This run uses the ASAP7 PDK with modified .lib files. The gates' delay, capacitance and power values were changed, so the results differ from those of the original ASAP7. The other PDK files (.lef, .gds, wire RC) are unchanged.

File: src/rtl/draw_rect_sched_pkg.sv
// Shared types for the rectangle-fill scheduler.
//   DEF_COORD_W   default signed coordinate/size width
//   PIX_ID_W      requester-id field width in pix_t (covers NREQ up to 8)
//   sched_state_t scheduler FSM states
//   rect_cmd_t    latched draw operands {x, y, h, w}
//   pix_t         buffered pixel {x, y, id}
package draw_rect_sched_pkg;

  localparam int unsigned DEF_COORD_W = 32;
  localparam int unsigned PIX_ID_W    = 3;

  typedef enum logic [2:0] {
    ST_IDLE,
    ST_GRANT,
    ST_START,
    ST_RUN,
    ST_DRAIN,
    ST_DONE
  } sched_state_t;

  typedef struct packed {
    logic signed [DEF_COORD_W-1:0] x;
    logic signed [DEF_COORD_W-1:0] y;
    logic signed [DEF_COORD_W-1:0] h;
    logic signed [DEF_COORD_W-1:0] w;
  } rect_cmd_t;

  typedef struct packed {
    logic signed [DEF_COORD_W-1:0] x;
    logic signed [DEF_COORD_W-1:0] y;
    logic [PIX_ID_W-1:0]           id;
  } pix_t;

endpackage

File: src/rtl/draw_rect_sched_skid.sv
// Two-entry skid buffer carrying pixels from the fill engine to the
// framebuffer writer.
//   _clock, _reset_n  clock, async active-low reset
//   push, push_data   write one pixel (ignored when full)
//   pop               consume head pixel (ignored when empty)
//   head              oldest stored pixel, stable until popped
//   full, empty       occupancy flags
module draw_rect_sched_skid
  import draw_rect_sched_pkg::*;
(
  input  logic _clock,
  input  logic _reset_n,
  input  logic push,
  input  pix_t push_data,
  input  logic pop,
  output pix_t head,
  output logic full,
  output logic empty
);

  pix_t       mem_q [2];
  logic       wr_q;
  logic       rd_q;
  logic [1:0] cnt_q;
  logic       do_push;
  logic       do_pop;

  assign do_push = push && !full;
  assign do_pop  = pop && !empty;

  always_ff @(posedge _clock or negedge _reset_n) begin
    if (!_reset_n) begin
      mem_q[0] <= '0;
      mem_q[1] <= '0;
      wr_q     <= 1'b0;
      rd_q     <= 1'b0;
      cnt_q    <= '0;
    end else begin
      if (do_push) begin
        mem_q[wr_q] <= push_data;
        wr_q        <= ~wr_q;
      end
      if (do_pop) begin
        rd_q <= ~rd_q;
      end
      case ({do_push, do_pop})
        2'b10:   cnt_q <= cnt_q + 2'd1;
        2'b01:   cnt_q <= cnt_q - 2'd1;
        default: cnt_q <= cnt_q;
      endcase
    end
  end

  assign head  = mem_q[rd_q];
  assign full  = (cnt_q == 2'd2);
  assign empty = (cnt_q == 2'd0);

endmodule

File: src/rtl/draw_rect_scheduler.sv
// Shares one rectangle-fill engine between NREQ requesters with round-robin
// arbitration, forwards the engine's coordinate stream through a skid buffer
// and pulses req_done to the owner when the job has fully drained.
//   req_valid/req_ready/req_done   per-requester command handshake + completion
//   req_x/y/h/w                    per-requester signed operands
//   eng_start, eng_x/y/h/w          engine launch and latched operands
//   eng_valid/eng_ready, eng_out0/1 engine coordinate stream
//   eng_done                        engine finished (level)
//   pix_valid/pix_ready, pix_x/y/id pixel stream to the framebuffer writer
//   err                             sticky pixel-count mismatch
// Optional: define DRAW_RECT_SCHED_PIXCHECK_EN to count pixels per job and
// flag a count that differs from w*h; otherwise err is tied low.
module draw_rect_scheduler
  import draw_rect_sched_pkg::*;
#(
  parameter int unsigned NREQ    = 4,
  parameter int unsigned COORD_W = DEF_COORD_W
) (
  input  logic                             _clock,
  input  logic                             _reset_n,
  input  logic [NREQ-1:0]                  req_valid,
  output logic [NREQ-1:0]                  req_ready,
  input  logic [NREQ-1:0][COORD_W-1:0]     req_x,
  input  logic [NREQ-1:0][COORD_W-1:0]     req_y,
  input  logic [NREQ-1:0][COORD_W-1:0]     req_h,
  input  logic [NREQ-1:0][COORD_W-1:0]     req_w,
  output logic [NREQ-1:0]                  req_done,
  output logic                             eng_start,
  output logic signed [COORD_W-1:0]        eng_x,
  output logic signed [COORD_W-1:0]        eng_y,
  output logic signed [COORD_W-1:0]        eng_h,
  output logic signed [COORD_W-1:0]        eng_w,
  input  logic                             eng_valid,
  output logic                             eng_ready,
  input  logic signed [COORD_W-1:0]        eng_out0,
  input  logic signed [COORD_W-1:0]        eng_out1,
  input  logic                             eng_done,
  output logic                             pix_valid,
  input  logic                             pix_ready,
  output logic signed [COORD_W-1:0]        pix_x,
  output logic signed [COORD_W-1:0]        pix_y,
  output logic [$clog2(NREQ)-1:0]          pix_id,
  output logic                             err
);

  localparam int unsigned ID_W = $clog2(NREQ);
  localparam logic signed [COORD_W-1:0] ZERO = '0;

  sched_state_t    state_q, state_d;
  logic [ID_W-1:0] g_q, g_d;
  logic [ID_W-1:0] rr_q;
  logic [ID_W-1:0] pick;
  logic [ID_W-1:0] idx;
  logic            found;
  rect_cmd_t       cmd_q;
  logic            push;
  logic            pop;
  logic            skid_full;
  logic            skid_empty;
  pix_t            push_data;
  pix_t            head;

  // First pending requester at or after rr_q, wrapping.
  always_comb begin
    found = 1'b0;
    pick  = rr_q;
    idx   = '0;
    for (int unsigned i = 0; i < NREQ; i++) begin
      idx = ID_W'((32'(rr_q) + i) % NREQ);
      if (!found && req_valid[idx]) begin
        found = 1'b1;
        pick  = idx;
      end
    end
  end

  always_comb begin
    state_d   = state_q;
    g_d       = g_q;
    req_ready = '0;
    req_done  = '0;
    eng_start = 1'b0;
    push      = 1'b0;
    case (state_q)
      ST_IDLE: begin
        if (found) begin
          g_d     = pick;
          state_d = ST_GRANT;
        end
      end
      ST_GRANT: begin
        req_ready[g_q] = 1'b1;
        if ($signed(req_w[g_q]) <= ZERO || $signed(req_h[g_q]) <= ZERO) begin
          state_d = ST_DONE;
        end else begin
          state_d = ST_START;
        end
      end
      ST_START: begin
        eng_start = 1'b1;
        state_d   = ST_RUN;
      end
      ST_RUN: begin
        push = eng_valid && eng_ready;
        // A valid pixel stalled by a full buffer must still be taken before
        // leaving RUN, so done only counts once that pixel is accepted.
        if (eng_done && !(eng_valid && !eng_ready)) begin
          state_d = ST_DRAIN;
        end
      end
      ST_DRAIN: begin
        if (skid_empty) begin
          state_d = ST_DONE;
        end
      end
      ST_DONE: begin
        req_done[g_q] = 1'b1;
        state_d       = ST_IDLE;
      end
      default: state_d = ST_IDLE;
    endcase
  end

  always_ff @(posedge _clock or negedge _reset_n) begin
    if (!_reset_n) begin
      state_q <= ST_IDLE;
      g_q     <= '0;
      rr_q    <= '0;
      cmd_q   <= '0;
    end else begin
      state_q <= state_d;
      g_q     <= g_d;
      if (state_q == ST_GRANT) begin
        cmd_q.x <= req_x[g_q];
        cmd_q.y <= req_y[g_q];
        cmd_q.h <= req_h[g_q];
        cmd_q.w <= req_w[g_q];
      end
      if (state_q == ST_DONE) begin
        rr_q <= (g_q == ID_W'(NREQ - 1)) ? '0 : g_q + ID_W'(1);
      end
    end
  end

  assign eng_x = cmd_q.x;
  assign eng_y = cmd_q.y;
  assign eng_h = cmd_q.h;
  assign eng_w = cmd_q.w;

  // Ready is also gated to RUN so the engine can never hand over a pixel
  // the FSM would not push, and so every output is low while in reset.
  assign eng_ready = !skid_full && (state_q == ST_RUN);

  assign push_data = '{x: eng_out0, y: eng_out1, id: PIX_ID_W'(g_q)};
  assign pop       = pix_valid && pix_ready;

  draw_rect_sched_skid u_skid (
    ._clock    (_clock),
    ._reset_n  (_reset_n),
    .push      (push),
    .push_data (push_data),
    .pop       (pop),
    .head      (head),
    .full      (skid_full),
    .empty     (skid_empty)
  );

  assign pix_valid = !skid_empty;
  assign pix_x     = head.x;
  assign pix_y     = head.y;
  assign pix_id    = ID_W'(head.id);

`ifdef DRAW_RECT_SCHED_PIXCHECK_EN
  logic [COORD_W-1:0] pix_cnt_q;
  logic [COORD_W-1:0] area;
  logic               err_q;

  assign area = COORD_W'(cmd_q.w * cmd_q.h);

  always_ff @(posedge _clock or negedge _reset_n) begin
    if (!_reset_n) begin
      pix_cnt_q <= '0;
      err_q     <= 1'b0;
    end else begin
      if (state_q == ST_START) begin
        pix_cnt_q <= '0;
      end else if (push) begin
        pix_cnt_q <= pix_cnt_q + COORD_W'(1);
      end
      if (state_q == ST_DRAIN && state_d == ST_DONE && pix_cnt_q != area) begin
        err_q <= 1'b1;
      end
    end
  end

  assign err = err_q;
`else
  assign err = 1'b0;
`endif

endmodule

File: config.mk
export PLATFORM = asap7
export DESIGN_NAME = draw_rect_scheduler
export DESIGN_NICKNAME = d
export VERILOG_FILES = /design/src/rtl/draw_rect_sched_pkg.sv /design/src/rtl/draw_rect_sched_skid.sv /design/src/rtl/draw_rect_scheduler.sv
export SDC_FILE = /design/constraint.sdc
export NUM_CORES = 1
export LEC_CHECK = 0
export ABC_CLOCK_PERIOD_IN_PS = 550
export BC_NLDM_LIB_FILES = /design/modified/asap7sc7p5t_AO_RVT_FF_nldm_211120.lib /design/modified/asap7sc7p5t_INVBUF_RVT_FF_nldm_220122.lib /design/modified/asap7sc7p5t_OA_RVT_FF_nldm_211120.lib /design/modified/asap7sc7p5t_SIMPLE_RVT_FF_nldm_211120.lib /design/modified/asap7sc7p5t_SEQ_RVT_FF_nldm_220123.lib
export BUFFER_PORTS_ARGS = -buffer_cell BUFx2_ASAP7_75t_R
export CORE_ASPECT_RATIO = 0.6
export CORE_MARGIN = 2
export CORE_UTILIZATION = 50
export CORNER = BC
export CTS_BUF_LIST = BUFx8_ASAP7_75t_R
export DETAILED_ROUTE_END_ITERATION = 8
export PLACE_DENSITY = 0.81
export SETUP_SLACK_MARGIN = 30.0
export SLEW_MARGIN = 20
export SYNTH_ARGS = -nofsm -noshare
export SYNTH_HDL_FRONTEND = slang
export SYNTH_HIERARCHICAL = 1
export SYNTH_MINIMUM_KEEP_SIZE = 0
export SYNTH_SLANG_ARGS = --single-unit
File: constraint.sdc
# times in ps, capacitances in fF
create_clock -name _clock -period 550 [get_ports _clock]
set_input_delay 82.5 -clock _clock [delete_from_list [all_inputs] [get_ports _clock]]
set_output_delay 82.5 -clock _clock [all_outputs]
set_load 2 [all_outputs]
File: asap7_excerpts/config.mk
# Excerpt of asap7/config.mk
# A value set with ?= is a default, which the design's own settings replace.
export DONT_USE_CELLS          = *x1p*_ASAP7* *xp*_ASAP7*
export DONT_USE_CELLS          += SDF* ICG*
export PLACE_DENSITY ?= 0.60
export MIN_ROUTING_LAYER       ?= M2
export MIN_CLK_ROUTING_LAYER   ?= M4
export MAX_ROUTING_LAYER       ?= M7
File: asap7_excerpts/tech.lef
# Excerpt of asap7/lef/asap7_tech_1x_201209.lef
LAYER M1
  TYPE ROUTING ;
  DIRECTION VERTICAL ;
  PITCH 0.036 ;
  WIDTH 0.018 ;
END M1
LAYER M2
  TYPE ROUTING ;
  DIRECTION HORIZONTAL ;
  WIDTH 0.018 ;
  PITCH 0.045 0.036 ;
END M2
LAYER M3
  TYPE ROUTING ;
  DIRECTION VERTICAL ;
  PITCH 0.036 ;
  WIDTH 0.018 ;
END M3
LAYER M4
  TYPE ROUTING ;
  DIRECTION HORIZONTAL ;
  PITCH 0.048 ;
  WIDTH 0.024 ;
END M4
LAYER M5
  TYPE ROUTING ;
  DIRECTION VERTICAL ;
  PITCH 0.048 ;
  WIDTH 0.024 ;
END M5
LAYER M6
  TYPE ROUTING ;
  DIRECTION HORIZONTAL ;
  PITCH 0.064 ;
  WIDTH 0.032 ;
END M6
LAYER M7
  TYPE ROUTING ;
  DIRECTION VERTICAL ;
  PITCH 0.064 ;
  WIDTH 0.032 ;
  TYPE ROUTING ;
  DIRECTION VERTICAL ;
END M7
# Excerpt of asap7/lef/asap7sc7p5t_28_R_1x_220121a.lef
SITE asap7sc7p5t
  CLASS CORE ;
  SIZE 0.054 BY 0.270 ;
END asap7sc7p5t
File: asap7_excerpts/setRC.tcl
# Excerpt of asap7/setRC.tcl
# Resistance in kohm and capacitance in fF, per um of wire. Final timing uses extracted values instead.
set_layer_rc -layer M2 -resistance 4.62311E-02 -capacitance 1.84542E-01
set_layer_rc -layer M3 -resistance 3.63251E-02 -capacitance 1.53955E-01
set_layer_rc -layer M4 -resistance 2.03083E-02 -capacitance 1.89434E-01
set_layer_rc -layer M5 -resistance 1.93005E-02 -capacitance 1.71593E-01
set_layer_rc -layer M6 -resistance 1.18619E-02 -capacitance 1.76146E-01
set_layer_rc -layer M7 -resistance 1.25311E-02 -capacitance 1.47030E-01
set_wire_rc -signal -resistance 3.23151E-02 -capacitance 1.73323E-01
set_wire_rc -clock -resistance 5.13971E-02 -capacitance 1.44549E-01
File: asap7_excerpts/modified/cells.lib
/* modified .lib (not the original values) */
/* Excerpt of the modified library that the flow read. Cells: for some kinds of gate, the type with
   the most total area after synthesis of run 1. Some cells of the worst setup path after synthesis
   of run 1 are included. Some of that path's arcs have their delay table, with only the index
   points near the path's slews and loads. The other tables are samples, cut to their first index
   points. All files have the units and conditions of the first. Other cells, attributes and tables
   are omitted. */
/* /design/modified/asap7sc7p5t_AO_RVT_FF_nldm_211120.lib (modified) */
library (asap7sc7p5t_AO_RVT_FF_nldm_211120) {
  delay_model : table_lookup;
  capacitive_load_unit (1,ff);
  leakage_power_unit : "1pW";
  time_unit : "1ps";
  voltage_unit : "1V";
  nom_voltage : 0.77;
  lu_table_template (delay_template_7x7_x1) {
    variable_1 : input_net_transition;
    variable_2 : total_output_net_capacitance;
  }
  power_lut_template (power_template_7x7_x1) {
    variable_1 : input_transition_time;
    variable_2 : total_output_net_capacitance;
  }
  cell (AO211x2_ASAP7_75t_R) {
    area : 0.23328;
    leakage_power () {
      value : 113.51;
    }
    pin (Y) {
      direction : output;
      function : "(A1 * A2) + (B) + (C)";
      timing () {
        related_pin : "A1";
        timing_sense : positive_unate;
        timing_type : combinational;
        cell_rise (delay_template_7x7_x1) {
          index_1 ("5, 10, 20");
          index_2 ("1.44, 2.88");
          values ( \
            "31.2031, 35.2972", \
            "33.151, 37.2653", \
            "37.6482, 41.7168" \
          );
        }
      }
      internal_power () {
        related_pin : "C";
        when : "(!A1 * !A2 * !B)";
        rise_power (power_template_7x7_x1) {
          index_1 ("5, 10, 20");
          index_2 ("1.44, 2.88");
          values ( \
            "0.375736, 0.394189", \
            "0.353983, 0.371087", \
            "0.334388, 0.345562" \
          );
        }
      }
    }
    pin (A1) {
      direction : input;
      capacitance : 1.47858;
    }
    pin (A2) {
      direction : input;
      capacitance : 1.40109;
    }
    pin (B) {
      direction : input;
      capacitance : 1.3376;
    }
    pin (C) {
      direction : input;
      capacitance : 1.39722;
    }
  }
}
/* /design/modified/asap7sc7p5t_INVBUF_RVT_FF_nldm_220122.lib (modified) */
library (asap7sc7p5t_INVBUF_RVT_FF_nldm_211120) {
  lu_table_template (delay_template_7x7_x1) {
    variable_1 : input_net_transition;
    variable_2 : total_output_net_capacitance;
  }
  cell (BUFx12f_ASAP7_75t_R) {
    area : 0.26244;
    pin (Y) {
      direction : output;
      function : "A";
      timing () {
        related_pin : "A";
        timing_sense : positive_unate;
        timing_type : combinational;
        cell_fall (delay_template_7x7_x1) {
          index_1 ("20, 40, 80");
          index_2 ("11.52, 23.04");
          values ( \
            "25.5182, 29.5653", \
            "31.6145, 35.7956", \
            "40.1755, 44.5901" \
          );
        }
      }
    }
    pin (A) {
      direction : input;
      capacitance : 2.65379;
    }
  }
  cell (BUFx2_ASAP7_75t_R) {
    area : 0.0729;
    leakage_power () {
      value : 61.7548;
    }
    pin (Y) {
      direction : output;
      function : "A";
      timing () {
        related_pin : "A";
        timing_sense : positive_unate;
        timing_type : combinational;
        cell_rise (delay_template_7x7_x1) {
          index_1 ("10, 20, 40");
          index_2 ("5.76, 11.52, 23.04");
          values ( \
            "28.4761, 39.1054, 59.9989", \
            "32.186, 42.8137, 63.722", \
            "37.3883, 48.1174, 69.0348" \
          );
        }
      }
    }
    pin (A) {
      direction : input;
      capacitance : 0.588583;
    }
  }
  cell (BUFx3_ASAP7_75t_R) {
    area : 0.08748;
    pin (Y) {
      direction : output;
      function : "A";
      timing () {
        related_pin : "A";
        timing_sense : positive_unate;
        timing_type : combinational;
        cell_rise (delay_template_7x7_x1) {
          index_1 ("20, 40");
          index_2 ("5.76, 11.52, 23.04");
          values ( \
            "27.9403, 35.1521, 49.2459", \
            "32.9629, 40.3012, 54.3324" \
          );
        }
      }
    }
    pin (A) {
      direction : input;
      capacitance : 0.707383;
    }
  }
  cell (BUFx6f_ASAP7_75t_R) {
    area : 0.1458;
    pin (Y) {
      direction : output;
      function : "A";
      timing () {
        related_pin : "A";
        timing_sense : positive_unate;
        timing_type : combinational;
        cell_rise (delay_template_7x7_x1) {
          index_1 ("5, 10, 20");
          index_2 ("5.76, 11.52, 23.04");
          values ( \
            "17.6433, 21.6676, 29.0591", \
            "19.7901, 23.7795, 31.1679", \
            "23.2901, 27.2968, 34.73" \
          );
        }
      }
    }
    pin (A) {
      direction : input;
      capacitance : 1.35982;
    }
  }
  cell (INVx1_ASAP7_75t_R) {
    area : 0.04374;
    leakage_power () {
      value : 25.7668;
    }
    pin (Y) {
      direction : output;
      function : "!A";
    }
    pin (A) {
      direction : input;
      capacitance : 0.69739;
    }
  }
  cell (INVx5_ASAP7_75t_R) {
    area : 0.10206;
    pin (Y) {
      direction : output;
      function : "!A";
      timing () {
        related_pin : "A";
        timing_sense : negative_unate;
        timing_type : combinational;
        cell_rise (delay_template_7x7_x1) {
          index_1 ("10, 20");
          index_2 ("5.76, 11.52, 23.04");
          values ( \
            "9.81232, 13.7149, 21.4281", \
            "12.8656, 17.8174, 25.7224" \
          );
        }
      }
    }
    pin (A) {
      direction : input;
      capacitance : 3.29299;
    }
  }
}
/* /design/modified/asap7sc7p5t_OA_RVT_FF_nldm_211120.lib (modified) */
library (asap7sc7p5t_OA_RVT_FF_nldm_211120) {
  lu_table_template (delay_template_7x7_x1) {
    variable_1 : input_net_transition;
    variable_2 : total_output_net_capacitance;
  }
  cell (OA211x2_ASAP7_75t_R) {
    area : 0.11664;
    leakage_power () {
      value : 59.3298;
    }
    pin (Y) {
      direction : output;
      function : "(A1 * B * C) + (A2 * B * C)";
      timing () {
        related_pin : "A1";
        timing_sense : positive_unate;
        timing_type : combinational;
        cell_rise (delay_template_7x7_x1) {
          index_1 ("5, 10, 20");
          index_2 ("1.44, 2.88");
          values ( \
            "24.5859, 28.2492", \
            "26.3889, 29.9307", \
            "29.8604, 33.4881" \
          );
        }
      }
    }
    pin (A1) {
      direction : input;
      capacitance : 0.514108;
    }
    pin (A2) {
      direction : input;
      capacitance : 0.541898;
    }
    pin (B) {
      direction : input;
      capacitance : 0.415166;
    }
    pin (C) {
      direction : input;
      capacitance : 0.424898;
    }
  }
}
/* /design/modified/asap7sc7p5t_SIMPLE_RVT_FF_nldm_211120.lib (modified) */
library (asap7sc7p5t_SIMPLE_RVT_FF_nldm_250407) {
  lu_table_template (delay_template_7x7) {
    variable_1 : input_net_transition;
    variable_2 : total_output_net_capacitance;
  }
  power_lut_template (power_template_7x7) {
    variable_1 : input_transition_time;
    variable_2 : total_output_net_capacitance;
  }
  cell (AND2x2_ASAP7_75t_R) {
    area : 0.08748;
    cell_leakage_power : 57.5754;
    leakage_power () {
      value : 57.5754;
    }
    pin (Y) {
      direction : output;
      function : "(A * B)";
    }
    pin (A) {
      direction : input;
      capacitance : 0.797393;
    }
    pin (B) {
      direction : input;
      capacitance : 0.813586;
    }
  }
  cell (AND3x1_ASAP7_75t_R) {
    area : 0.08748;
    pin (Y) {
      direction : output;
      function : "(A * B * C)";
      timing () {
        related_pin : "B";
        timing_sense : positive_unate;
        timing_type : combinational;
        cell_rise (delay_template_7x7) {
          index_1 ("10, 20, 40, 80");
          index_2 ("0.72, 1.44, 2.88");
          values ( \
            "27.9954, 32.0986, 39.1349", \
            "30.9353, 35.0613, 42.1117", \
            "35.2016, 39.439, 46.6506", \
            "41.4474, 45.7688, 53.0452" \
          );
        }
      }
    }
    pin (A) {
      direction : input;
      capacitance : 0.921184;
    }
    pin (B) {
      direction : input;
      capacitance : 0.86355;
    }
    pin (C) {
      direction : input;
      capacitance : 0.910038;
    }
  }
  cell (NAND2x1_ASAP7_75t_R) {
    area : 0.08748;
    cell_leakage_power : 29.9393;
    leakage_power () {
      value : 29.9393;
    }
    pin (Y) {
      direction : output;
      function : "(!A) + (!B)";
      timing () {
        related_pin : "A";
        timing_sense : negative_unate;
        timing_type : combinational;
        cell_rise (delay_template_7x7) {
          index_1 ("5, 10, 20");
          index_2 ("0.72, 1.44");
          values ( \
            "7.28964, 9.17177", \
            "8.83034, 10.7237", \
            "11.5566, 13.8094" \
          );
        }
      }
      internal_power () {
        related_pin : "B";
        rise_power (power_template_7x7) {
          index_1 ("5, 10, 20");
          index_2 ("0.72, 1.44, 2.88");
          values ( \
            "0.287481, 0.31431, 0.338857", \
            "0.2622, 0.285476, 0.31255", \
            "0.253262, 0.267187, 0.285868" \
          );
        }
      }
    }
    pin (A) {
      direction : input;
      capacitance : 1.14372;
    }
    pin (B) {
      direction : input;
      capacitance : 1.14538;
    }
  }
  cell (NOR2x1_ASAP7_75t_R) {
    area : 0.08748;
    cell_leakage_power : 27.9825;
    leakage_power () {
      value : 27.9825;
    }
    pin (Y) {
      direction : output;
      function : "(!A * !B)";
      timing () {
        related_pin : "A";
        timing_sense : negative_unate;
        timing_type : combinational;
        cell_rise (delay_template_7x7) {
          index_1 ("5, 10, 20");
          index_2 ("0.72, 1.44");
          values ( \
            "11.3263, 14.4797", \
            "13.3608, 16.6148", \
            "15.9818, 19.8615" \
          );
        }
      }
    }
    pin (A) {
      direction : input;
      capacitance : 1.42717;
    }
    pin (B) {
      direction : input;
      capacitance : 1.44649;
    }
  }
  cell (OR2x2_ASAP7_75t_R) {
    area : 0.08748;
    cell_leakage_power : 90.7792;
    leakage_power () {
      value : 90.7792;
    }
    pin (Y) {
      direction : output;
      function : "(A) + (B)";
      timing () {
        related_pin : "A";
        timing_sense : positive_unate;
        timing_type : combinational;
        cell_rise (delay_template_7x7) {
          index_1 ("5, 10, 20");
          index_2 ("1.44, 2.88");
          values ( \
            "17.4261, 20.2996", \
            "19.3302, 22.1962", \
            "22.9188, 25.7847" \
          );
        }
      }
    }
    pin (A) {
      direction : input;
      capacitance : 0.688943;
    }
    pin (B) {
      direction : input;
      capacitance : 0.68645;
    }
  }
  cell (TIEHIx1_ASAP7_75t_R) {
    area : 0.04374;
    cell_leakage_power : 0.518908;
    leakage_power () {
      value : 0.518908;
    }
    pin (H) {
      direction : output;
      function : "1";
    }
  }
  cell (XOR2x2_ASAP7_75t_R) {
    area : 0.16038;
    cell_leakage_power : 72.5512;
    leakage_power () {
      value : 72.5512;
    }
    pin (Y) {
      direction : output;
      function : "(A * !B) + (!A * B)";
      timing () {
        related_pin : "A";
        timing_sense : non_unate;
        timing_type : combinational;
        cell_rise (delay_template_7x7) {
          index_1 ("5, 10, 20");
          index_2 ("1.44, 2.88");
          values ( \
            "41.3088, 45.932", \
            "43.9328, 48.5633", \
            "48.4963, 53.1307" \
          );
        }
      }
    }
    pin (A) {
      direction : input;
      capacitance : 0.985868;
    }
    pin (B) {
      direction : input;
      capacitance : 1.07092;
    }
  }
}
/* /design/modified/asap7sc7p5t_SEQ_RVT_FF_nldm_220123.lib (modified) */
library (asap7sc7p5t_SEQ_RVT_FF_nldm_220123) {
  lu_table_template (delay_template_7x7) {
    variable_1 : input_net_transition;
    variable_2 : total_output_net_capacitance;
  }
  power_lut_template (passive_power_template_7x1) {
    variable_1 : input_transition_time;
  }
  cell (DFFASRHQNx1_ASAP7_75t_R) {
    area : 0.37908;
    leakage_power () {
      value : 116.309;
    }
    pin (QN) {
      direction : output;
      function : "IQN";
      timing () {
        related_pin : "CLK";
        timing_sense : non_unate;
        timing_type : rising_edge;
        cell_fall (delay_template_7x7) {
          index_1 ("5, 10");
          index_2 ("1.44, 2.88, 5.76");
          values ( \
            "50.1465, 57.9782, 69.9235", \
            "52.0526, 59.8852, 71.8269" \
          );
        }
      }
    }
    pin (CLK) {
      direction : input;
      capacitance : 0.749696;
      internal_power () {
        when : "(!D * !RESETN * !SETN * !QN)";
        rise_power (passive_power_template_7x1) {
          index_1 ("5, 10, 20");
          values ( \
            "0.39471, 0.388999, 0.383467" \
          );
        }
      }
    }
    pin (D) {
      direction : input;
      capacitance : 0.928909;
    }
    pin (RESETN) {
      direction : input;
      capacitance : 1.19633;
    }
    pin (SETN) {
      direction : input;
      capacitance : 1.73505;
    }
    ff (IQN,IQNN) {
      clear : "!SETN";
      clocked_on : "CLK";
      next_state : "!D";
      preset : "!RESETN";
    }
  }
}
# results with the modified .lib
# After elaboration in Yosys (flattened, before gate mapping)
# Cells that the tools add are included.
# word_totals
register_bits	273
inputBits	585
out_inout_bits	206
elab_cells	116
# op_classes
n_addsub	6
magnitude_cmp	11
n_eq_ne	12
mux	42
bitwise	4
reduce_logical	25
# op_table
op	count
67-bit two-way mux	4
32-bit binary-select mux with 2-bit select	4
134-bit bitwise mux	1
32-bit two-way mux	4
67-bit demux with 1-bit select	1
32-bit by 1-bit <= comparator with 1-bit output, second input constant	2
2-bit by 3-bit less-than comparator with 1-bit output, second input constant	5
3-bit one-hot mux with 5 select lines	1
1-bit logical AND	12
3-bit two-way mux	4
1-bit two-way mux	11
1-bit binary-select mux with 2-bit select	4
2-bit two-way mux	4
4-bit two-way mux	2
1-bit logical NOT	7
2-bit by 1-bit adder with 2-bit output, second input constant	3
2-bit == test, second input constant	3
3-bit by 2-bit == test with 1-bit output, second input constant	2
3-bit == test, second input constant	2
2-bit inequality test, second input constant	3
2-bit adder, second input constant	2
2-bit greater-or-equal comparator, second input constant	2
1-bit NOT with 2-bit output	2
2-bit one-hot mux with 2 select lines	1
13 further kinds	14

# Depth between registers and ports, before layout
# Gate-level depths: netlist of run 1.
# depth
depth_word	14
mapped_depth	11
mapped_depth_nobuf	8

# Cells and area by module
# The synthesis of run 1 kept the hierarchy.
# by_module_without_submodules
mod	instances	cells_per_inst	area_per_inst_um2	seq_area_each_um2
draw_rect_scheduler	1	1393	170.017	51.176
draw_rect_sched_skid	1	676	100.587	52.313

# Worst setup path after synthesis of run 1
# Ideal clock, no wire load.
# synth_timing
path_type	register to output
from	reg g_q[0]
to	out req_done[1]
arrival_ps	287.8
required_ps	467.5
slack_ps	179.7
stages_incl_launch_ff	8
path_buffers	5
cell_sequence	DFFASRHQNx1 > BUFx12f > INVx5 > BUFx6f > BUFx3 > BUFx2 > BUFx2 > AND3x1
# synth_between
elab_chain_len	5
word_cells_on_any_way	6
classes_between	order compare (2); mux (3); reduce/logical (1)
# synth_lines
element	line_no	text
start, declared	draw_rect_scheduler.sv:50	logic [ID_W-1:0] g_q, g_d;
start signal, assigned	draw_rect_scheduler.sv:132	g_q <= g_d;
2-bit by 3-bit less-than comparator with 1-bit output (implied by the code) or 2-bit by 1-bit greater-or-equal comparator with 1-bit output (tied branches)	draw_rect_scheduler.sv:117	req_done[g_q] = 1'b1;
1-bit logical AND (implied by the code)	draw_rect_scheduler.sv:117	
1-bit two-way mux (implied by the code)	draw_rect_scheduler.sv:117	
1-bit demux with 2-bit select *	draw_rect_scheduler.sv:117	
4-bit two-way mux *	draw_rect_scheduler.sv:84	case (state_q)
end, declared	draw_rect_scheduler.sv:27	output logic [NREQ-1:0] req_done,
# Mark *: on every way between the ends. The rest lies on a longest branch, timed or not.

# Final worst setup path of run 1
# layout_timing
from	reg g_q[1]
to	out req_ready[1]
# layout_between
elab_chain_len	5
word_cells_on_any_way	6
classes_between	order compare (2); mux (3); reduce/logical (1)
# layout_lines
element	line_no	text
2-bit by 3-bit less-than comparator with 1-bit output (implied by the code) or 2-bit by 1-bit greater-or-equal comparator with 1-bit output (tied branches)	draw_rect_scheduler.sv:92	req_ready[g_q] = 1'b1;
1-bit logical AND (implied by the code)	draw_rect_scheduler.sv:92	
1-bit two-way mux (implied by the code)	draw_rect_scheduler.sv:92	
1-bit demux with 2-bit select *	draw_rect_scheduler.sv:92	
4-bit two-way mux *	draw_rect_scheduler.sv:84	
end, declared	draw_rect_scheduler.sv:22	output logic [NREQ-1:0] req_ready,
# Marked as above.

# The excerpt's cells in the synthesized netlist of run 1
# synth_cells_by_type
lib_cell	count	total_area_um2
DFFASRHQNx1	273	103.489
AO211x2	89	20.762
NAND2x1	225	19.683
AND2x2	194	16.971
OA211x2	128	14.930
INVx1	295	12.903
BUFx2	114	8.311
NOR2x1	88	7.698
AND3x1	57	4.986
OR2x2	43	3.762
BUFx12f	8	2.100
BUFx3	18	1.575
BUFx6f	8	1.166
XOR2x2	2	0.321
INVx5	1	0.102
TIEHIx1	2	0.087
types not in the excerpt (18)	524	51.759
all cells	2069	270.605

# Slew, load and delay along the worst setup path after synthesis of run 1
# Ideal clock, no wire load.
# synth_launch
path_type	register to output
launch_clk_at_ps	0.0
# synth_path_arcs
lib_cell	pins	edge_in_out	input_slew_ps	fanout	load_cap_fF	arc_delay_ps	out_arrival_ps
DFFASRHQNx1	CLK -> QN	rise -> fall	0.0	3	3.83	60.0	60.0
BUFx12f	A -> Y	fall -> fall	38.8	10	13.69	32.0	92.0
INVx5	A -> Y	fall -> rise	15.7	10	9.69	14.6	106.7
BUFx6f	A -> Y	rise -> rise	19.3	10	14.52	29.0	135.7
BUFx3	A -> Y	rise -> rise	24.9	10	9.32	33.6	169.3
BUFx2	A -> Y	rise -> rise	30.0	10	8.52	39.9	209.2
BUFx2	A -> Y	rise -> rise	38.9	11	6.43	38.4	247.6
AND3x1	B -> Y	rise -> rise	31.0	1	2.00	40.2	287.8
# synth_capture
arrival_ps	287.8
required_ps	467.5
slack_ps	179.7

# results with the modified .lib
==> results of run 1 <==
-- critical path, delay by kind of cell (launching register included) --
family / cells / cell delay (ps)
DFF: 1 / 65
and+or+nand+nor: 1 / 39
buffers and inverters: 5 / 172
-- final timing paths --
path                                    from                to  slack (ps)  cells past startpoint
worst max-delay path                  g_q[1]      req_ready[1]          15                      6
worst min-delay path                _reset_n          eng_y[8]          10                      2
worst max register to register        g_q[0]        state_q[1]          76                      8
worst min register to register     eng_y[17]         eng_y[17]          49                      1
max in group asynchronous           _reset_n         eng_x[27]         371                      4
min in group _clock             eng_out0[19]  u_skid/mem_q[54]          11                      2
-- flip-flops by register name (all words and copies together) (netlist names) --
register,cells
u_skid/cnt_q,2
u_skid/rd_q,1
u_skid/mem_q,132
eng_x,32
state_q,3
g_q,2
u_skid/wr_q,1
eng_w,32
rr_q,2
eng_y,32
eng_h,32
-- repair_timing --
item                       4_1_cts  5_1_grt
gates resized for setup          0        4
setup endpoints to repair        0        1
hold endpoints to repair        23        0
hold buffers                     1        0
setup buffers                    0        0
-- placed cells by master (no fill, tap or decap) --
cell type / n
BUFx3: 15
NAND3x1: 1
INVx1: 312
AND3x1: 56
INVx3: 3
TIELOx1: 1
AND2x2: 194
OR3x4: 1
AOI21x1: 10
AO221x1: 1
INVx8: 1
AO32x1: 1
NOR2x1: 87
OAI22x1: 3
OR3x1: 32
AO21x1: 198
AND4x1: 1
OR4x1: 4
XOR2x2: 2
AND3x4: 1
OR5x1: 8
BUFx6f: 22
AO21x2: 58
BUFx16f: 5
OA211x2: 128
AO211x2: 89
OA21x2: 134
INVx2: 3
BUFx2: 789
INVx4: 2
BUFx8: 41
TIEHIx1: 271
AO22x1: 22
OAI21x1: 30
NAND2x1: 223
OR2x2: 43
DFFASRHQNx1: 271
-- metrics by stage --
stage               cells  setup WS, ps  util (%)
floorplan            2329           180         -
global placement     3157           111      63.6
detailed placement   3157           106      63.6
CTS                  3221          41.1      65.2
global route         3226          26.4      65.5
finish               3226          14.6      65.5
-- power groups by stage --
stage          clock [mW]  combinational (mW)  sequential [mW]
6_report            0.822                4.34             1.70
5_1_grt             0.850                4.45             1.71
4_1_cts             0.821                4.29             1.70
3_5_place_dp            0                4.27             1.72
3_3_place_gp            0                4.24             1.71
2_1_floorplan           0                3.48             1.68
-- per-layer routing --
metal  vias to the layer above  part of all wire, %  GRT usage (%)
M1                        8472                    -              -
M2                       12275                   29           29.7
M3                        2408                   40           26.3
M4                         631                   20           11.7
M5                          26                   11           9.63
M6                           8                 0.46          0.533
M7                           -               0.0099              0
-- cell type report --
cell class                      count  area, sq um
Multi-Input combinational cell   1327          139
Timing Repair Buffer              833         64.0
Clock buffer                       39         6.82
Tap cell                          163         4.75
Clock inverter                     24         1.20
Inverter                          297         13.2
Tie cell                          272         11.9
Sequential cell                   271          103
Fill cell                        2718          181
==> results.py, run 1 <==
metrics = {
    "routing": {
        "route.m4.wl_um": 1980,
        "antenna_left": 0,
        "routedLengthm2_um": 2950,
        "avgRoutedWirePerCell_um": 3.13,
        "drc": 0,
        "routed_wl_um": 10100,
        "drtPass1Iterations": 4,
        "route.m3.wl_um": 4020,
        "num_vias": 23820,
        "via_per_inst": 7.38,
        "dr.first_iter.drc_count": 558,
    },
    "final_layout": {
        "stdcell_area_sq_um": 343,
        "layout.nets": 3625,
        "drive_gt1_share_pct": 50.0,
        "antenna_cells": 0,
        "area_growth_pct": 27.5,
    },
    "timing": {
        "fin_crit_sh_pct": 97.3,
        "finClkSkew_ps": 5.42,
        "max_freq_mhz": 1870,
        "worst_slew_pin_slew_ps": 226,
        "rsz0062_at_grt": "false",
        "fin_tns_setup_ps": 0,
        "max-slew-margin-rel_pct": 29.2,
        "holdWs_ps": 9.87,
        "hold_viol": 0,
        "min_period_ps": 535,
        "slew_viol_final": 0,
        "finalSetupViolations": 0,
    },
    "power_and_ir_drop": {
        "internal_power_mw": 4.35,
        "p_comb_share_pct": 63.3,
        "p_switching_mw": 2.51,
        "p_leak_nw": 126,
        "pwr_density_cell_mw_per_mm2": 20000,
        "clkPwrFrac_pct": 12.0,
        "vdd_drop_max_v": 0.00775,
        "p_seq_share_pct": 24.7,
        "switching_share_pct": 36.6,
        "power_mw": 6.86,
    },
    "worst_setup_path": {
        "crit_path_max_fanout": 55,
        "cp_common_cell": "BUFx16f",
        "crit_chain": "BUFx6f > BUFx16f > BUFx16f > BUFx16f > AND3x1 > BUFx2",
        "cp.required_ps": 468,
        "worstPathArrival_ps": 453,
        "slowest_delay_ps": 65,
        "start_kind": "flip-flop",
        "setup.worst_path.class": "flip-flop to output port",
        "end_kind": "output port",
        "worst_path_max_delay_cell": "DFFASRHQNx1",
    },
    "die": {
        "die_h_um": 22.0,
        "start_util_pct": 51.4,
        "dieArea_sq_um": 746,
        "io_pins": 791,
        "die_x_um": 34.0,
        "core_sq_um": 524,
        "rows": 65,
    },
    "job": {
        "maxCapViolCount": 0,
    },
    "yosys": {
        "synthCells": 2060,
        "yosys_warnings": 33,
        "avgSynthCellArea_sq_um": 0.131,
        "syn_area_sq_um": 269,
    },
    "cts": {
        "insertion_delay_ps": 91,
        "clock_sinks": 271,
        "path_clk_slew_ps": 19,
        "cts_tree": "done",
        "cts_buffers": 38,
        "h-tree-depth": 2,
        "root_buffer": "BUFx8",
        "cts_buffer_depth": 3,
    },
    "placement": {
        "dp_hpwl_um": 8210,
        "gp_congestion": 0.702,
        "placed_area_sq_um": 334,
        "port_buffers": 789,
    },
    "run_status": {
        "outcome": "finished clean",
    },
    "global_route": {
        "overflow": 0,
        "grt_pass1_wl_um": 14100,
        "track_usage_pct": 15.5,
        "grt_max_degree": 111,
        "first_global_vias": 21843,
    },
    "min_path": {
        "hp-class": "primary input to asynchronous set/reset pin",
    },
}
No activity file was read; power rests on OpenSTA's default activity.
==> run 2, diff against run 1 <==
ABC_AREA = 1   (was not set)
PLACE_DENSITY = 0.79   (was 0.81)
# results with the modified .lib
==> results.py, run 2 <==
metrics = {
    "power_and_ir_drop": {
        "p_comb_share_pct": 66.4,
        "switching_share_pct": 41.5,
        "clkPwrFrac_pct": 11.3,
        "p_leak_nw": 113,
        "pwr_density_cell_mw_per_mm2": 19500,
        "p_seq_share_pct": 22.3,
        "vdd_drop_max_v": 0.00598,
        "internal_power_mw": 4.27,
        "p_switching_mw": 3.03,
    },
    "cts": {
        "cts_tree": "done",
        "post-cts-setup-buffers": 0,
        "root_buffer": "BUFx8",
        "ctsResizeCount": 0,
        "cts_buffer_depth": 3,
        "h-tree-depth": 2,
        "ctsHoldBuffers": 0,
        "path_clk_slew_ps": 18,
        "insertion_delay_ps": 92,
        "cts_buffers": 38,
        "clock_sinks": 271,
    },
    "run_status": {
        "outcome": "finished clean",
    },
    "yosys": {
        "syn_area_sq_um": 300,
        "avgSynthCellArea_sq_um": 0.119,
        "yosys_warnings": 33,
        "synthCells": 2526,
    },
    "placement": {
        "placed_area_sq_um": 366,
        "dp_hpwl_um": 8520,
        "dp_cells": 3645,
        "gp_congestion": 0.657,
        "port_buffers": 789,
    },
    "die": {
        "io_pins": 791,
        "die_x_um": 35.6,
        "start_util_pct": 51.0,
        "die_h_um": 23.0,
        "core_sq_um": 589,
        "rows": 69,
        "dieArea_sq_um": 819,
    },
    "final_layout": {
        "multi_input_area_sq_um": 162,
        "finalNonFillerCells": 3712,
        "regMostFlops": "u_skid/mem_q",
        "regArea_sq_um": 103,
        "layout_common_cells": "1010 x NAND2x1, 789 x BUFx2, 474 x INVx1, 271 x DFFASRHQNx1, 271 x TIEHIx1",
        "final_common_cell": "NAND2x1",
        "antenna_cells": 0,
        "nFillCells": 3379,
        "area_growth_pct": 24.7,
        "drive_gt1_share_pct": 31.6,
        "stdcell_area_sq_um": 375,
        "largest_register_ffs": 132,
        "layout.nets": 4100,
    },
    "timing": {
        "slew_viol_final": 0,
        "min_period_ps": 448,
        "rsz0062_at_grt": "false",
        "holdWs_ps": 8.84,
        "max_freq_mhz": 2230,
        "worst_slew_pin_slew_ps": 249,
        "finalSetupViolations": 0,
        "hold_viol": 0,
        "fin_crit_sh_pct": 81.5,
        "finClkSkew_ps": 5.91,
        "max-slew-margin-rel_pct": 22.3,
        "fin_tns_setup_ps": 0,
    },
    "worst_setup_path": {
        "setup.worst_path.class": "flip-flop to output port",
        "worst_path_max_delay_cell": "OR3x4",
        "cp.required_ps": 468,
        "end_kind": "output port",
        "worst-path-buf-inv": 2,
        "worstPathArrival_ps": 366,
        "crit_chain": "INVx1 > OR3x4 > NOR2x1 > BUFx2",
        "cpLargestDelayFamily": "simple AND/OR/NAND/NOR gates",
        "start_kind": "flip-flop",
        "slowest_delay_ps": 77,
        "crit_path_max_fanout": 47,
    },
    "routing": {
        "via_per_inst": 6.78,
        "drc": 0,
        "num_vias": 25177,
        "antenna_left": 0,
        "drtPass1Iterations": 4,
        "avgRoutedWirePerCell_um": 2.77,
        "routed_wl_um": 10300,
        "dr.first_iter.drc_count": 612,
    },
    "global_route": {
        "first_global_vias": 22841,
        "grt_max_degree": 88,
        "track_usage_pct": 14.4,
        "overflow": 0,
        "grt_pass1_wl_um": 14400,
    },
    "min_path": {
        "hp-class": "primary input to asynchronous set/reset pin",
    },
    "job": {
        "maxCapViolCount": 0,
    },
}
## run 2: changes by cell type in the layout (fill, tap and decap cells not counted), sizes merged, moves of 57 or more
cell,before,now
AO21,256,131
OA211,128,0
NAND2,223,1010
AO211,89,0
AND2,194,1
NAND3,1,141
INV,321,499
OA22,0,64
NOR2,87,7
AND3,57,0
## run 2: path summary, 6_finish.rpt
path / start / to / slack, ps / depth (start not counted)
worst max-delay path: state_q[1] / req_ready[0] / 102 / 4
worst min-delay path: _reset_n / eng_h[24] / 9 / 2
worst max register to register: g_q[0] / eng_x[26] / 107 / 6
worst min register to register: u_skid/mem_q[52] / u_skid/mem_q[52] / 59 / 3
max in group asynchronous: _reset_n / u_skid/mem_q[113] / 330 / 4
min in group _clock: eng_out0[6] / u_skid/mem_q[108] / 9 / 3
## run 2: power by group through the flow
stage	clock [mW]	sequential (mW)	combinational, mW
2_1_floorplan	0	1.61	3.91
5_1_grt	0.859	1.64	5.02
3_3_place_gp	0	1.65	4.78
3_5_place_dp	0	1.65	4.80
4_1_cts	0.830	1.63	4.81
6_report	0.828	1.63	4.84
## run 2: area by class of cell
class	count	share of cell area, %
Tie cell	272	3.17
Clock inverter	26	0.451
Clock buffer	38	1.77
Inverter	474	5.62
Sequential cell	271	27.4
Tap cell	173	1.35
Multi-Input combinational cell	1616	43.2
Timing Repair Buffer	842	17.0
## run 2: routing by layer
metal | wire length, um | GRT usage, %
M2 | 3090 | 29.2
M3 | 3760 | 21.7
M4 | 2120 | 11.5
M5 | 1310 | 10.5
M6 | 3 | 0
M7 | 0 | 0
## run 2: metrics by stage
stage	utilization, %	total power [mW]	worst slack, ps
finish	63.7	7.30	102
CTS	63.6	7.26	106
floorplan	-	5.52	195
global route	63.7	7.52	88.6
global placement	62.1	6.43	130
detailed placement	62.1	6.45	123
==> run 3, diff against run 2 <==
ABC_CLOCK_PERIOD_IN_PS = 392   (was 550)
CORE_UTILIZATION = 49   (was 50)
PLACE_DENSITY = 0.81   (was 0.79)
clock period = 392 ps   (was 550 ps; I/O delays follow)
# results with the modified .lib
==> results.py, run 3 (synthesis results as in run 2) <==
metrics = {
    "placement": {
        "dp_cells": 3680,
        "dp_hpwl_um": 8890,
        "gp_congestion": 0.657,
        "placed_area_sq_um": 371,
        "port_buffers": 789,
    },
    "global_route": {
        "grt_pass1_wl_um": 15300,
        "first_global_vias": 24171,
        "grt_max_degree": 70,
        "overflow": 0,
        "track_usage_pct": 15.1,
    },
    "min_path": {
        "hp-class": "primary input to flip-flop",
    },
    "cts": {
        "cts_buffers": 38,
        "h-tree-depth": 2,
        "root_buffer": "BUFx8",
        "cts_tree": "done",
        "path_clk_slew_ps": 19,
        "cts_buffer_depth": 3,
        "clock_sinks": 271,
        "insertion_delay_ps": 93,
    },
    "final_layout": {
        "utilization_pct": 65.5,
        "finalNonFillerCells": 3870,
        "final_common_cell": "NAND2x1",
        "stdcell_area_sq_um": 395,
        "area_growth_pct": 31.5,
        "drive_gt1_share_pct": 35.0,
        "largest_register_ffs": 132,
        "layout.nets": 4261,
        "layout_common_cells": "1003 x NAND2x1, 863 x BUFx2, 464 x INVx1, 271 x DFFASRHQNx1, 271 x TIEHIx1",
        "antenna_cells": 0,
        "regMostFlops": "u_skid/mem_q",
    },
    "die": {
        "core_sq_um": 603,
        "die_x_um": 36.0,
        "dieArea_sq_um": 834,
        "start_util_pct": 49.8,
        "die_h_um": 23.2,
        "io_pins": 791,
        "rows": 70,
    },
    "routing": {
        "drc": 0,
        "dr.first_iter.drc_count": 534,
        "routed_wl_um": 11100,
        "num_vias": 26889,
        "avgRoutedWirePerCell_um": 2.88,
        "antenna_left": 0,
        "drtPass1Iterations": 4,
        "via_per_inst": 6.95,
    },
    "timing": {
        "max-slew-margin-rel_pct": 15.8,
        "finalSetupViolations": 0,
        "hold_viol": 0,
        "min_period_ps": 364,
        "rsz0062_at_grt": "true",
        "fin_tns_setup_ps": 0,
        "fin_crit_sh_pct": 92.9,
        "worst_slew_pin_slew_ps": 270,
        "max_freq_mhz": 2750,
        "slew_viol_final": 0,
        "finClkSkew_ps": 6.18,
    },
    "worst_setup_path": {
        "start_kind": "flip-flop",
        "crit_path_max_fanout": 10,
        "end_kind": "output port",
        "cp.required_ps": 333,
        "worstPathArrival_ps": 305,
        "setup.worst_path.class": "flip-flop to output port",
    },
    "run_status": {
        "outcome": "finished clean",
    },
    "power_and_ir_drop": {
        "p_leak_nw": 126,
        "pwr_density_cell_mw_per_mm2": 27500,
        "power_mw": 10.9,
        "vdd_drop_max_v": 0.00961,
    },
    "job": {
        "maxCapViolCount": 0,
    },
}
## run 3: critical path, stage by stage (launching register included)
cell	delay, ps
DFFASRHQNx1	64
BUFx6f	33
INVx8	18
BUFx12f	28
NAND2x2	16
NOR2x2	20
BUFx3	27
## run 3: final timing paths
check,from,endpoint,cells past startpoint,slack (ps)
setup / recovery,g_q[0],req_done[1],6,28
max in group asynchronous,_reset_n,g_q[1],3,287
hold reg to reg,u_skid/mem_q[1],u_skid/mem_q[1],3,59
setup reg to reg,g_q[0],eng_y[19],8,28
min in group asynchronous,_reset_n,eng_w[21],3,21
hold / removal,eng_out0[2],u_skid/mem_q[37],4,5
## run 3: cell type report
cell class	count	area (sq um)
inverter	474	21.3
tie	272	11.9
clock inverter	19	1.08
tap	176	5.13
fill	3218	208
timing repair buffer	1002	83.5
clock buffer	39	6.82
multi-input combinational	1617	163
sequential	271	103
## run 3: per-layer routing
layer,global-route usage (%),wire length (um),vias up,part of all wire [%]
M7,0,0,-,0
M6,0.188,29,2,0.26
M5,9.70,1270,36,11
M4,12.4,2450,738,22
M3,23.7,4150,2822,37
M2,30.3,3230,13589,29
M1,-,-,9702,-
## run 3: through the flow
stage / hold slack, ps / worst slack [ps]
6_report: 5.26 / 27.8
5_1_grt: 1.76 / 17.3
4_1_cts: 0.186 / 26.7
3_5_place_dp: 58.8 / 30.3
3_3_place_gp: 58.8 / 32.4
2_1_floorplan: 37.8 / 47.7
## run 3: timing repair
action                     CTS  global route
hold buffers                80             0
cloned                       6             8
hold endpoints to repair   156             0
pin swaps                    2             7
setup buffers               18            20
resized for setup           23            71
setup endpoints to repair   71            29
## run 3: power breakdown
| group | leakage, nW | total [mW] | switching (mW) | internal [mW] |
|---|---|---|---|---|
| logic | 103 | 7.43 | 3.62 | 3.81 |
| clock network | 4.68 | 1.16 | 0.511 | 0.647 |
| registers | 19.0 | 2.29 | 0.296 | 1.99 |
